[config.mk]
export PLATFORM = ihp-sg13g2
export DESIGN_NAME = ex_mem_flag_stage
export DESIGN_NICKNAME = d
export VERILOG_FILES = /design/src/rtl/alu_pkg.sv /design/src/rtl/branch_cond_eval.sv /design/src/rtl/ex_mem_flag_stage.sv
export SDC_FILE = /design/constraint.sdc
export NUM_CORES = 1
export LEC_CHECK = 0
export ABC_AREA = 1
export CORE_MARGIN = 24
export CORE_UTILIZATION = 50
export CTS_CLUSTER_SIZE = 8
export DETAILED_ROUTE_END_ITERATION = 8
export DONT_BUFFER_PORTS = 1
export PLACE_DENSITY = 0.68
export SYNTH_ARGS = -nofsm -noshare
export SYNTH_HDL_FRONTEND = slang
export SYNTH_SLANG_ARGS = --single-unit
[constraint.sdc]
create_clock -name clk -period 0.9 [get_ports clk]
set_clock_uncertainty 0.05 [all_clocks]
set_input_delay 0.135 -clock clk [delete_from_list [all_inputs] [get_ports clk]]
set_output_delay 0.135 -clock clk [all_outputs]
set_load 0.05 [all_outputs]
[src/rtl/alu_pkg.sv]
// Shared definitions for the saturating ALU and its downstream EX/MEM flag stage:
// opcodes, branch condition codes, the architectural flag struct and datapath width.
package alu_pkg;

  localparam int DATA_W = 16;

  localparam logic [3:0] OP_ADD    = 4'h0;
  localparam logic [3:0] OP_SUB    = 4'h1;
  localparam logic [3:0] OP_XOR    = 4'h2;
  localparam logic [3:0] OP_RED    = 4'h3;
  localparam logic [3:0] OP_SLL    = 4'h4;
  localparam logic [3:0] OP_SRA    = 4'h5;
  localparam logic [3:0] OP_ROR    = 4'h6;
  localparam logic [3:0] OP_PADDSB = 4'h7;

  localparam logic [2:0] BR_NEQ    = 3'b000;
  localparam logic [2:0] BR_EQ     = 3'b001;
  localparam logic [2:0] BR_GT     = 3'b010;
  localparam logic [2:0] BR_LT     = 3'b011;
  localparam logic [2:0] BR_GTE    = 3'b100;
  localparam logic [2:0] BR_LTE    = 3'b101;
  localparam logic [2:0] BR_OVFL   = 3'b110;
  localparam logic [2:0] BR_UNCOND = 3'b111;

  typedef struct packed {
    logic z;
    logic v;
    logic n;
  } flags_t;

endpackage

[src/rtl/branch_cond_eval.sv]
// Combinational branch condition evaluator: maps a 3-bit condition code and the
// architectural flags onto a single taken/not-taken condition bit.
module branch_cond_eval
  import alu_pkg::*;
(
  input  flags_t     flags,
  input  logic [2:0] br_cond,
  output logic       cond
);

  always_comb begin
    cond = 1'b0;
    case (br_cond)
      BR_NEQ:    cond = ~flags.z;
      BR_EQ:     cond = flags.z;
      BR_GT:     cond = ~flags.z & ~flags.n;
      BR_LT:     cond = flags.n;
      BR_GTE:    cond = flags.z | ~flags.n;
      BR_LTE:    cond = flags.z | flags.n;
      BR_OVFL:   cond = flags.v;
      BR_UNCOND: cond = 1'b1;
      default:   cond = 1'b0;
    endcase
  end

endmodule

[src/rtl/ex_mem_flag_stage.sv]
// EX/MEM pipeline register plus the Z/V/N flag register with per-opcode selective
// update, and EX-stage branch resolution against the registered flags.
module ex_mem_flag_stage #(
  parameter int DATA_W = alu_pkg::DATA_W,
  parameter int REG_W  = 4
) (
  input  logic              clk,
  input  logic              rst,
  input  logic [DATA_W-1:0] alu_result,
  input  logic              alu_ovfl,
  input  logic              alu_sign,
  input  logic              ex_valid,
  input  logic [3:0]        ex_opcode,
  input  logic [REG_W-1:0]  ex_rd,
  input  logic              ex_wr_en,
  input  logic              br_en,
  input  logic [2:0]        br_cond,
  input  logic              stall,
  input  logic              flush,
  output logic [DATA_W-1:0] mem_result,
  output logic [REG_W-1:0]  mem_rd,
  output logic              mem_wr_en,
  output logic              mem_valid,
  output logic              flag_z,
  output logic              flag_v,
  output logic              flag_n,
  output logic              br_taken
);

  import alu_pkg::*;

  // Handshake: an EX instruction moves into EX/MEM on a rising edge when
  // ex_valid=1, stall=0 and flush=0; stall freezes EX/MEM and flags, flush
  // (which wins over stall) drops the instruction, and rst wins over both.
  logic [DATA_W-1:0] mem_result_q, mem_result_d;
  logic [REG_W-1:0]  mem_rd_q, mem_rd_d;
  logic              mem_wr_en_q, mem_wr_en_d;
  logic              mem_valid_q, mem_valid_d;
  flags_t            flags_q, flags_d;
  logic              advance;
  logic              cond;

  assign advance = ex_valid & ~stall & ~flush;

  always_comb begin
    mem_result_d = mem_result_q;
    mem_rd_d     = mem_rd_q;
    mem_wr_en_d  = mem_wr_en_q;
    mem_valid_d  = mem_valid_q;
    if (flush) begin
      mem_valid_d = 1'b0;
      mem_wr_en_d = 1'b0;
    end else if (!stall) begin
      mem_valid_d  = ex_valid;
      mem_result_d = alu_result;
      mem_rd_d     = ex_rd;
      mem_wr_en_d  = ex_wr_en & ex_valid;
    end
  end

  // Zero is derived here from the saturated result, not taken from the ALU.
  always_comb begin
    flags_d = flags_q;
    if (advance && !br_en) begin
      case (ex_opcode)
        OP_ADD, OP_SUB: begin
          flags_d.z = (alu_result == '0);
          flags_d.v = alu_ovfl;
          flags_d.n = alu_sign;
        end
        OP_XOR, OP_SLL, OP_SRA, OP_ROR: flags_d.z = (alu_result == '0);
        default: flags_d = flags_q;
      endcase
    end
  end

  always_ff @(posedge clk) begin
    if (rst) begin
      mem_result_q <= '0;
      mem_rd_q     <= '0;
      mem_wr_en_q  <= 1'b0;
      mem_valid_q  <= 1'b0;
      flags_q      <= '0;
    end else begin
      mem_result_q <= mem_result_d;
      mem_rd_q     <= mem_rd_d;
      mem_wr_en_q  <= mem_wr_en_d;
      mem_valid_q  <= mem_valid_d;
      flags_q      <= flags_d;
    end
  end

  branch_cond_eval u_branch_cond_eval (
    .flags   (flags_q),
    .br_cond (br_cond),
    .cond    (cond)
  );

  // No forwarding: the branch sees only flags already committed to flags_q.
  assign br_taken = ex_valid & br_en & ~flush & ~rst & cond;

  assign mem_result = mem_result_q;
  assign mem_rd     = mem_rd_q;
  assign mem_wr_en  = mem_wr_en_q;
  assign mem_valid  = mem_valid_q;
  assign flag_z     = flags_q.z;
  assign flag_v     = flags_q.v;
  assign flag_n     = flags_q.n;

endmodule

* Word level (Yosys, flattened, before mapping)
Cells that the tools add are included.
Storage, ports and cells: bits in registers 25, input port bits 36, output and inout port bits 26, word-level logic and storage cells 46
Cells by class: equality and inequality tests 12, muxes and demuxes 1, bitwise operators 15, reduce and logical (&&, ||, !) cells 11
Operator list (number):
- logical NOT 16 bit | 1
- equality test 3 bit, second input constant | 4
- equality test 4 x 3 -> 1 bit, second input constant | 3
- AND 1 bit | 8
- case mux 1 bit (8 select lines) | 1
- equality test 3 x 2 -> 1 bit, second input constant | 2
- AND reduction 2 bit | 3
- OR reduction 6 bit | 1
- inverter 1 bit | 5
- equality test 4 x 1 -> 1 bit, second input constant | 1
- equality test 4 x 2 -> 1 bit, second input constant | 1
- logical NOT 4 bit | 1
- OR reduction 2 bit | 2
- equality test 3 x 1 -> 1 bit, second input constant | 1
- logical NOT 3 bit | 1
- bitwise OR 1 bit | 2
- logical AND 1 bit | 1
- logical NOT 1 bit | 1

* Longest topological paths before layout
Gate-level depths: netlist (run 1).
depth after elaboration 5, gate-level depth with buffers 7

* Cells and area by module
A second synthesis (run 1) with hierarchy kept.
Second synthesis, totals: cell total of the unflattened synthesis 157, area total of the unflattened synthesis 2268.0 um2
Modules (own cells, without submodules):
- ex_mem_flag_stage | times used 1, cells an instance 136, area each 2088.4 um2, sequential area each 1224.7 um2
- branch_cond_eval | times used 1, cells an instance 21, area each 179.6 um2, sequential area each 0.0 um2

* Worst setup path before layout (run 1)
No wires, ideal clock.
kind reg2out, start register flags_q (netlist bit flag_n), end output br_taken, data arrival time 930 ps, data required time 715 ps, setup slack -215 ps, cell stages (with the launch flop) 7, path buffers 0, path through dfrbpq_1 -> nor2_1 -> nor2_1 -> nor2b_1 -> nand2_1 -> nand2b_1 -> nor2_1
Between the ends: word-level cells in the longest chain between the ends 4
Ends and longest elaborated chain:
- from (decl) | line ex_mem_flag_stage.sv:39 | flags_t flags_q, flags_d;
- from (signal assigned) | line ex_mem_flag_stage.sv:89 | flags_q <= flags_d;
- inverter 1 bit | line branch_cond_eval.sv:16, branch_cond_eval.sv:18
- bitwise OR 1 bit or AND 1 bit (tied branches) | line branch_cond_eval.sv:18, branch_cond_eval.sv:16
- case mux 1 bit (8 select lines) (*) | line branch_cond_eval.sv:13 | case (br_cond)
- AND 1 bit (*) | line ex_mem_flag_stage.sv:100 | assign br_taken = ex_valid & br_en & ~flush & ~rst & cond;
- to (decl) | line ex_mem_flag_stage.sv:27 | output logic br_taken
Every way passes the cells marked *; elsewhere a longest branch is shown, timed or not.

* Worst setup path after layout (run 1)
Same ends and word-level chain as after synthesis.

==> results of run 1 <==
==> flip-flops by register name, indices dropped and copies added (netlist names) <==
signal      flops
mem_result     16
mem_rd          4
flag_n          1
flag_v          1
flag_z          1
mem_valid       1
mem_wr_en       1
==> cell families after synthesis <==
| kind of cell | count (synthesis) | share of synthesized area, % |
|---|---|---|
| AO/OA/AOI/OAI | 48 | 19.8 |
| AND/OR/NAND/NOR | 45 | 15.8 |
| buffers and inverters | 32 | 8.56 |
| flip-flops | 25 | 55.6 |
| other | 1 | 0.329 |
==> what timing repair did <==
item / in CTS / in global routing
gates resized for setup: 7 / 1
hold buffers: 6 / 5
endpoints found under the hold margin: 4 / 5
setup buffers: 2 / 0
setup endpoints to repair: 1 / 2
pin swaps: 4 / 3
==> cell usage after synthesis, drive strengths merged <==
| master | instances |
|---|---|
| nand2b | 1 |
| nand2 | 23 |
| buf | 6 |
| nor2b | 1 |
| dfrbpq | 25 |
| o21ai | 21 |
| a21oi | 27 |
| nor3 | 1 |
| tiehi | 1 |
| nor2 | 15 |
| nand4 | 1 |
| nand3 | 3 |
| inv | 26 |
==> layout make-up <==
cell class              count  share of cell area, %
multi-input cells          93                   27.7
repair buffers             50                   16.9
clock inverters             3                  0.559
flip-flops and latches     25                   42.0
inverters                  26                   5.03
clock buffers               5                   1.55
tie cells                  25                   6.21
==> path summary, 6_finish.rpt <==
path                            depth (start not counted)              to  slack [ns]      startpoint
worst max-delay path                                    7        br_taken       -0.12          flag_n
worst max register to register                          3          flag_n        0.33          flag_n
worst min register to register                          2  mem_result[14]        0.24  mem_result[14]
worst min-delay path                                    2   mem_result[3]        0.02   alu_result[3]
==> metal layers <==
layer | up-vias | GRT usage, % | wire (um)
Metal1 | 629 | - | -
Metal2 | 479 | 13.7 | 2850
Metal3 | 27 | 7.68 | 2080
Metal4 | 0 | 0 | 157
Metal5 | - | 0 | 0
==> through the flow <==
step	worst slack, ns	setup TNS [ns]	power (W)
floorplan	0.00840	0	0.00179
global route	-0.190	-0.190	0.00228
finish	-0.121	-0.121	0.00220
CTS	-0.151	-0.151	0.00220
detailed placement	0.0718	0	0.00186
global placement	0.108	0	0.00185
==> power groups by stage <==
stage | registers, W | logic, W | clock network (W)
after floorplan | 0.00170 | 0.0000907 | 0
after global placement | 0.00160 | 0.000247 | 0
after detailed placement | 0.00160 | 0.000252 | 0
after CTS | 0.00157 | 0.000272 | 0.000359
after global routing | 0.00157 | 0.000315 | 0.000393
final | 0.00158 | 0.000287 | 0.000342
==> results.cfg, run 1 <==
[worst_hold_path]
hp-class = in2reg

[power_and_ir_drop]
clkPwrFrac_pct = 15.5
vdd_drop_max_v = 0.00618
p_comb_share_pct = 13.0
p_sw_w = 0.000436
p_per_area_nw_per_um2 = 755
intPower_w = 0.00177
sw_frac_of_total_pct = 19.8
p_leak_nw = 80.2
seq_power_share_pct = 71.5

[cts]
clock-sinks = 25
tritoncts = built
insertion_delay_ns = 0.19
cts_made_buffers = 5
h-tree-depth = 2
cts-root-buf = buf_2
clock_tree.buffer_depth = 2
clk_pin_slew_worst_paths_ns = 0.07

[die]
num_io_pins = 62
core_area_um2 = 4010
start_util_pct = 55.0
die_h_um = 114
well_tap_count = 0
chipWidth_um = 114
die_area_um2 = 13100
rows = 16

[global_route]
overflow = 0
grt_antenna_before_repair = 0
grtUsageTotal_pct = 5.17
grt_max_degree = 9
grt_pass1_wl_mm = 7.06
grt_pass1_vias = 1092

[timing]
setup_viol = 1
period_needed_ns = 1.02
fin_ws_ns = -0.121
whs_ns = 0.0190
rsz0062_at_grt = true
drv_fanout = 0
finalHoldViolCount = 0
fmax_ghz = 0.979
slew_violations = 0
max_slew.worst_pin.slew_ns = 0.233
finalCritPeriodShare_pct = 113
max_slew_margin_pct = 90.7

[yosys]
syn_area_um2 = 2200
synth_area_leader_cell = dfrbpq_1
synth_top_area_share_pct = 55.6
ys_warn_count = 1
avgSynthCellArea_um2 = 14.6
netlist_instances = 151
synthTopCellsByArea = dfrbpq_1 (56%), a21oi_1 (11%), o21ai_1 (8.6%)
ys_seq_area_share_pct = 55.6
synth.distinct_cells = 16
ys_seq_elements = 25

[critical_path]
required_ns = 0.71
cp_data_arrival_time_ns = 0.84
crit_top_cell = nand2_2
start_kind = register
critPathMaxStageDelay_ns = 0.22
crit_chain = nand2_2 > nand2_2 > nand2_2 > nand2_2 > nand2b_1 > nor2_2 > buf_8
cpMaxStageDelayCell = dfrbpq_2
crit_path_end_kind = output pin
critical_path_peak_fanout = 4
cp_num_buf_inv = 1
critPathKind = reg2out
path_delay_family = simple AND/OR/NAND/NOR gates

[final_layout]
layout_commonest_cell = buf_1
nNetsFinal = 262
num_antenna_cells = 0
multi_input_area_um2 = 809
final-instance-count-excl-fill = 227
drive_gt1_share_pct = 11.0
fin_area_um2 = 2920
final_cell_mix = buf_1 (33), a21oi_1 (27), inv_1 (26)
syn_to_final_growth_pct = 32.5
utilization_pct = 72.9
fill_cells = 203
ff_latch_area_um2 = 1230

[status]
status = finished with violations
violations = negative setup slack

[placed_design]
place.gp.congestion = 0.541
port_buffers = 0
placedCellCount = 206
place_area_um2 = 2640
hpwlAfterDp_mm = 4.16

[route]
vias = 1135
ant_nets = 0
drtPass1Iterations = 4
post_drt_wl_per_cell_um = 22.4
avgViaCountPerCell = 5.00
wl_mm = 5.10
drt_iter0_drc = 70
drcViolationCount = 0

[flow_run]
drv_cap = 0
(Power assumes the default switching activity.)
==> run 2: changes to the inputs <==
==> constraint.sdc (replaced) <==
create_clock -name clk -period 1.3 [get_ports clk]
set_clock_uncertainty 0.05 [all_clocks]
set_input_delay 0.195 -clock clk [delete_from_list [all_inputs] [get_ports clk]]
set_output_delay 0.195 -clock clk [all_outputs]
set_load 0.05 [all_outputs]
==> run 2 against run 1 <==
Against the previous run: the run now ends clean; global-route usage hardly changed; critical path depth did not move; critical path type unchanged; sequential share of layout area up 6.4 points; flip-flop and latch count stayed put; clock power down 29%; non-clock buffer count is 36 lower; largest power group unchanged; power fell by 32%; routed wire length down 7.9%; core utilization decreased by 9.9 points; first-iteration DRC count is 49% lower.
==> results.cfg, run 2 (same netlist as run 1, synthesis figures left out) <==
[status]
status = complete, no violations

[timing]
finalHoldViolCount = 0
max_slew.worst_pin.slew_ns = 0.256
setup_viol = 0
slew_violations = 0
finalCritPeriodShare_pct = 91.7
whs_ns = 0.0385
rsz0062_at_grt = false
setup-tns-final_ns = 0
period_needed_ns = 1.19
drv_fanout = 0
fmax_ghz = 0.838
max_slew_margin_pct = 89.8

[power_and_ir_drop]
vdd_drop_max_v = 0.00520
finalPower_w = 0.00149
p_leak_nw = 98.5
p_per_area_nw_per_um2 = 589

[cts]
post_cts_resized = 0
cts-root-buf = buf_2
insertion_delay_ns = 0.21
clk_pin_slew_worst_paths_ns = 0.07
cts_made_buffers = 5
clock-sinks = 25
tritoncts = built
clock_tree.buffer_depth = 2
h-tree-depth = 2

[route]
drcViolationCount = 0
metal4WireLength_um = 13
drtPass1Iterations = 4
drt-metal2-wl_mm = 2.62
vias = 991
drt_iter0_drc = 36
wl_mm = 4.69
avgViaCountPerCell = 5.19
post_drt_wl_per_cell_um = 24.6
route.metal3.wl_mm = 2.06
maxUsedRoutingLayer = Metal4
ant_nets = 0

[placed_design]
hpwlAfterDp_mm = 4.09
placedCellCount = 182
place.gp.congestion = 0.527
port_buffers = 0

[critical_path]
startpoint = flag_n
crit_chain = nor2_1 > nor2_1 > nor2b_1 > nand2_1 > nand2b_1 > nor2_1 > buf_8
required_ns = 1.05
crit_path_end_kind = output pin
cp_data_arrival_time_ns = 0.95
critical_path_peak_fanout = 4
critPathMaxStageDelay_ns = 0.23
crit_top_cell = nor2_1
start_kind = register
rr_startpoint = flag_v
critPathKind = reg2out
cpMaxStageDelayCell = dfrbpq_1

[global_route]
overflow = 0
grtUsageTotal_pct = 5.20
grt_pass1_wl_mm = 7.03
grt_antenna_before_repair = 0
grt_max_degree = 9
grt_pass1_vias = 1028

[final_layout]
drive_gt1_share_pct = 5.76
num_antenna_cells = 0
final_cell_mix = inv_1 (27), a21oi_1 (27), dfrbpq_1 (25), tiehi (25), nand2_1 (22)
syn_to_final_growth_pct = 14.6
utilization_pct = 63.0
nNetsFinal = 226
largest_reg_flops = 16
final-instance-count-excl-fill = 191

[worst_hold_path]
hp-start = ex_valid
hp-class = in2reg

[die]
start_util_pct = 55.0
chipWidth_um = 114
well_tap_count = 0
die_h_um = 114
core_area_um2 = 4010
rows = 16
num_io_pins = 62
die_area_um2 = 13100

[flow_run]
drv_cap = 0
[run 2: cell types whose count changed in the layout (fill, tap and decap cells not counted), sizes merged]
| cell | before | now |
|---|---|---|
| buf | 44 | 18 |
| dlygate4sd3 | 11 | 1 |
[run 2: worst paths after layout]
path	to	slack [ns]	cells past startpoint
setup / recovery	br_taken	0.11	7
hold / removal	mem_valid	0.04	2
setup reg to reg	flag_v	0.55	3
hold reg to reg	flag_n	0.29	2
[run 2: routing by layer]
metal,track usage (%),vias up
Metal5,0,-
Metal2,13.7,432
Metal3,7.79,4
Metal4,0,0
Metal1,-,555
[run 2: layout make-up]
type / count / area (um2)
clock inverter: 3 / 16.3
tie: 25 / 181
clock buffer: 5 / 45.4
inverter: 26 / 145
timing repair buffer: 14 / 129
multi-input combinational: 93 / 784
sequential: 25 / 1220
fill: 225 / 1480
[run 2: power by group]
group	internal [W]	switching (W)	total, W
clock network	0.0000842	0.000158	0.000242
registers	0.00108	0.0000835	0.00116
logic	0.0000285	0.0000551	0.0000836
total	0.00119	0.000297	0.00149
[run 2: what timing repair did]
action,4_1_cts,5_1_grt
endpoints found under the hold margin,2,0
hold buffers,1,0
setup buffers,0,0
[run 2: critical path: cells and delay by family, from the launching register on]
kind / cells / cell delay [ns]
and+or+nand+nor: 6 / 0.40
DFF: 1 / 0.23
buffers and inverters: 1 / 0.12
[run 2: through the flow]
| stage | area, um2 | worst slack (ns) |
|---|---|---|
| after global placement | 2450 | 0.373 |
| after detailed placement | 2450 | 0.355 |
| after CTS | 2530 | 0.104 |
| after floorplan | 2380 | 0.125 |
| final | 2530 | 0.107 |
| after global routing | 2530 | 0.0173 |
==> run 3: changes to the inputs <==
--- a/config.mk
+++ b/config.mk
@@ -7,11 +7,11 @@
 export LEC_CHECK = 0
 export ABC_AREA = 1
 export CORE_MARGIN = 24
-export CORE_UTILIZATION = 50
+export CORE_UTILIZATION = 45
 export CTS_CLUSTER_SIZE = 8
 export DETAILED_ROUTE_END_ITERATION = 8
 export DONT_BUFFER_PORTS = 1
-export PLACE_DENSITY = 0.68
 export SYNTH_ARGS = -nofsm -noshare
 export SYNTH_HDL_FRONTEND = slang
+export SYNTH_HIERARCHICAL = 1
 export SYNTH_SLANG_ARGS = --single-unit
==> run 3 against run 2 <==
Against the previous run: clock power increased by 29%; via count decreased by 0.61%; fmax is 0.51% lower; final cell count rose by 2.6%; first-iteration DRC count rose by 39%; critical path depth is 1 higher; register-to-register slack gained 0.02 ns; non-clock buffer count decreased by 1; routed wire length increased by 4.3%; largest cell class unchanged; flip-flop and latch count is the same.
==> results.cfg, run 3 <==
[power_and_ir_drop]
p_comb_share_pct = 5.8
sw_frac_of_total_pct = 19.5
clkPwrFrac_pct = 19.9
p_per_area_nw_per_um2 = 604
p_leak_nw = 143
intPower_w = 0.00127
vdd_drop_max_v = 0.00311
seq_power_share_pct = 74.4
p_sw_w = 0.000308

[cts]
cts_made_buffers = 5
clock_tree.buffer_depth = 2
tritoncts = built
holdBufCountCts = 0
clk_pin_slew_worst_paths_ns = 0.05
post_cts_resized = 0
insertion_delay_ns = 0.19
cts_setup_buffers = 0
h-tree-depth = 2
cts-root-buf = buf_4
clock-sinks = 25

[final_layout]
fill_cells = 290
final_cell_mix = inv_1 (29), tiehi (25), dfrbpq_1 (24)
largest_reg_flops = 16
layout_commonest_cell = inv_1
drive_gt1_share_pct = 8.67
num_antenna_cells = 0
syn_to_final_growth_pct = 15.0
nNetsFinal = 231

[critical_path]
crit_chain = inv_2 > nand2_1 > nor2_2 > a21oi_2 > nand2_2 > nand3_1 > nor2_1 > buf_8
critical_path_peak_fanout = 4
cp_num_buf_inv = 2
r2r_setup_slack_ns = 0.57
cp_data_arrival_time_ns = 0.95
required_ns = 1.05
critPathKind = reg2out
rr_startpoint = mem_result[8]
reg2regPathDepth = 2
cpMaxStageDelayCell = dfrbpq_2
critPathMaxStageDelay_ns = 0.20
r2r_end = mem_result[8]
start_kind = register
crit_path_end_kind = output pin
path_delay_family = simple AND/OR/NAND/NOR gates

[timing]
max_slew.worst_pin.slew_ns = 0.268
drv_fanout = 0
whs_ns = 0.0482
period_needed_ns = 1.20
max_slew_margin_pct = 89.3
setup_viol = 0
slew_violations = 0
finalCritPeriodShare_pct = 92.2
rsz0062_at_grt = false
finalHoldViolCount = 0
setup-tns-final_ns = 0
fmax_ghz = 0.834

[worst_hold_path]
hp-start = alu_result[1]
hp-class = in2reg
hold_end = mem_result[1]
min_path_cells = 2

[placed_design]
hpwlAfterDp_mm = 4.30
place.gp.congestion = 0.553
port_buffers = 0

[die]
well_tap_count = 0
core_area_um2 = 4800
start_util_pct = 47.2
rows = 18
chipWidth_um = 119
num_io_pins = 62
die_area_um2 = 14200
die_h_um = 119

[route]
ant_nets = 0
vias = 985
drcViolationCount = 0
wl_mm = 4.90
avgViaCountPerCell = 5.03
drt_iter0_drc = 50
drtPass1Iterations = 4
post_drt_wl_per_cell_um = 25.0

[yosys]
ys_seq_elements = 25
synth_xor_area_share_pct = 0
synth.distinct_cells = 18
ys_warn_count = 4
netlist_instances = 157
post-synth-top-count-cell = inv_1
synth_area_leader_cell = dfrbpq_1
synth_top_area_share_pct = 54.0
synth_flop_cell = dfrbpq_1
synth.area.mux_share_pct = 0
syn_area_um2 = 2270
synth_simple_gate_area_share_pct = 17.6
synthTopCellsByArea = dfrbpq_1 (54%), a21oi_1 (8.8%), o21ai_1 (8.8%)
avgSynthCellArea_um2 = 14.4
ys_seq_area_share_pct = 54.0
synth_comb_area_leader = compound AO/OA/AOI/OAI gates
synth-compound-area-share_pct = 18.8
yosys-top-cells-count = inv_1 (26), dfrbpq_1 (25), a21oi_1 (22), o21ai_1 (22), nand2_1 (19)

[global_route]
grtUsageTotal_pct = 5.02
grt_antenna_before_repair = 0
grt_pass1_vias = 1052
grt_max_degree = 9
overflow = 0
grt_pass1_wl_mm = 7.48

[status]
status = complete, no violations

[flow_run]
drv_cap = 0
==> run 3: cell types whose count changed after synthesis, moves of 2 or more <==
cell,delta
a21oi_1,-5
nor2_2,+2
nor2b_1,+2
inv_1,+2
nor2_1,+2
nand2_1,-3
==> run 3: kinds of logic (layout without fill, tap and decap cells) <==
logic type / after synthesis / after routing
AOI/OAI and AO/OA: 46 / 46
DFF: 25 / 25
and+or+nand+nor: 50 / 50
other: 1 / 25
buffers and inverters: 35 / 50
==> run 3: through the flow <==
stage	cell area (um2)	utilization [%]	worst slack, ns	power, W	instances
finish	2610	54.3	0.101	0.00157	196
global route	2610	54.3	0.00573	0.00164	196
CTS	2610	54.3	0.0515	0.00159	196
detailed placement	2520	52.4	0.279	0.00128	188
global placement	2520	52.4	0.318	0.00127	188
floorplan	2440	-	0.0698	0.00125	181
==> run 3: final cells by class <==
cell class	count	area, um2	area share (%)
inverter	29	167	6.40
clock buffer	5	72.6	2.78
multi-input combinational	96	826	31.7
tie	25	181	6.96
timing repair buffer	13	118	4.52
sequential	25	1230	47.0
clock inverter	3	16.3	0.626
==> run 3: worst max-delay path by stage <==
stage,from,endpoint,slack [ns],cells past startpoint
2_1_floorplan,flag_z,br_taken,0.07,8
3_3_place_gp,flag_z,br_taken,0.32,9
3_5_place_dp,flag_z,br_taken,0.28,9
4_1_cts,flag_z,br_taken,0.05,9
5_1_grt,flag_z,br_taken,0.006,9
6_report,flag_z,br_taken,0.10,8
==> run 3: power by group through the flow <==
stage               Combinational [W]  Sequential (W)  Clock, W
detailed placement          0.0000899         0.00119         0
floorplan                   0.0000692         0.00118         0
CTS                         0.0000907         0.00117  0.000327
global route                 0.000107         0.00117  0.000355
finish                      0.0000908         0.00117  0.000313
global placement            0.0000853         0.00119         0
==> run 3: per-layer routing <==
layer	wire (um)	track usage [%]
Metal5	0	0
Metal4	73	0
Metal3	2130	7.81
Metal2	2690	12.9
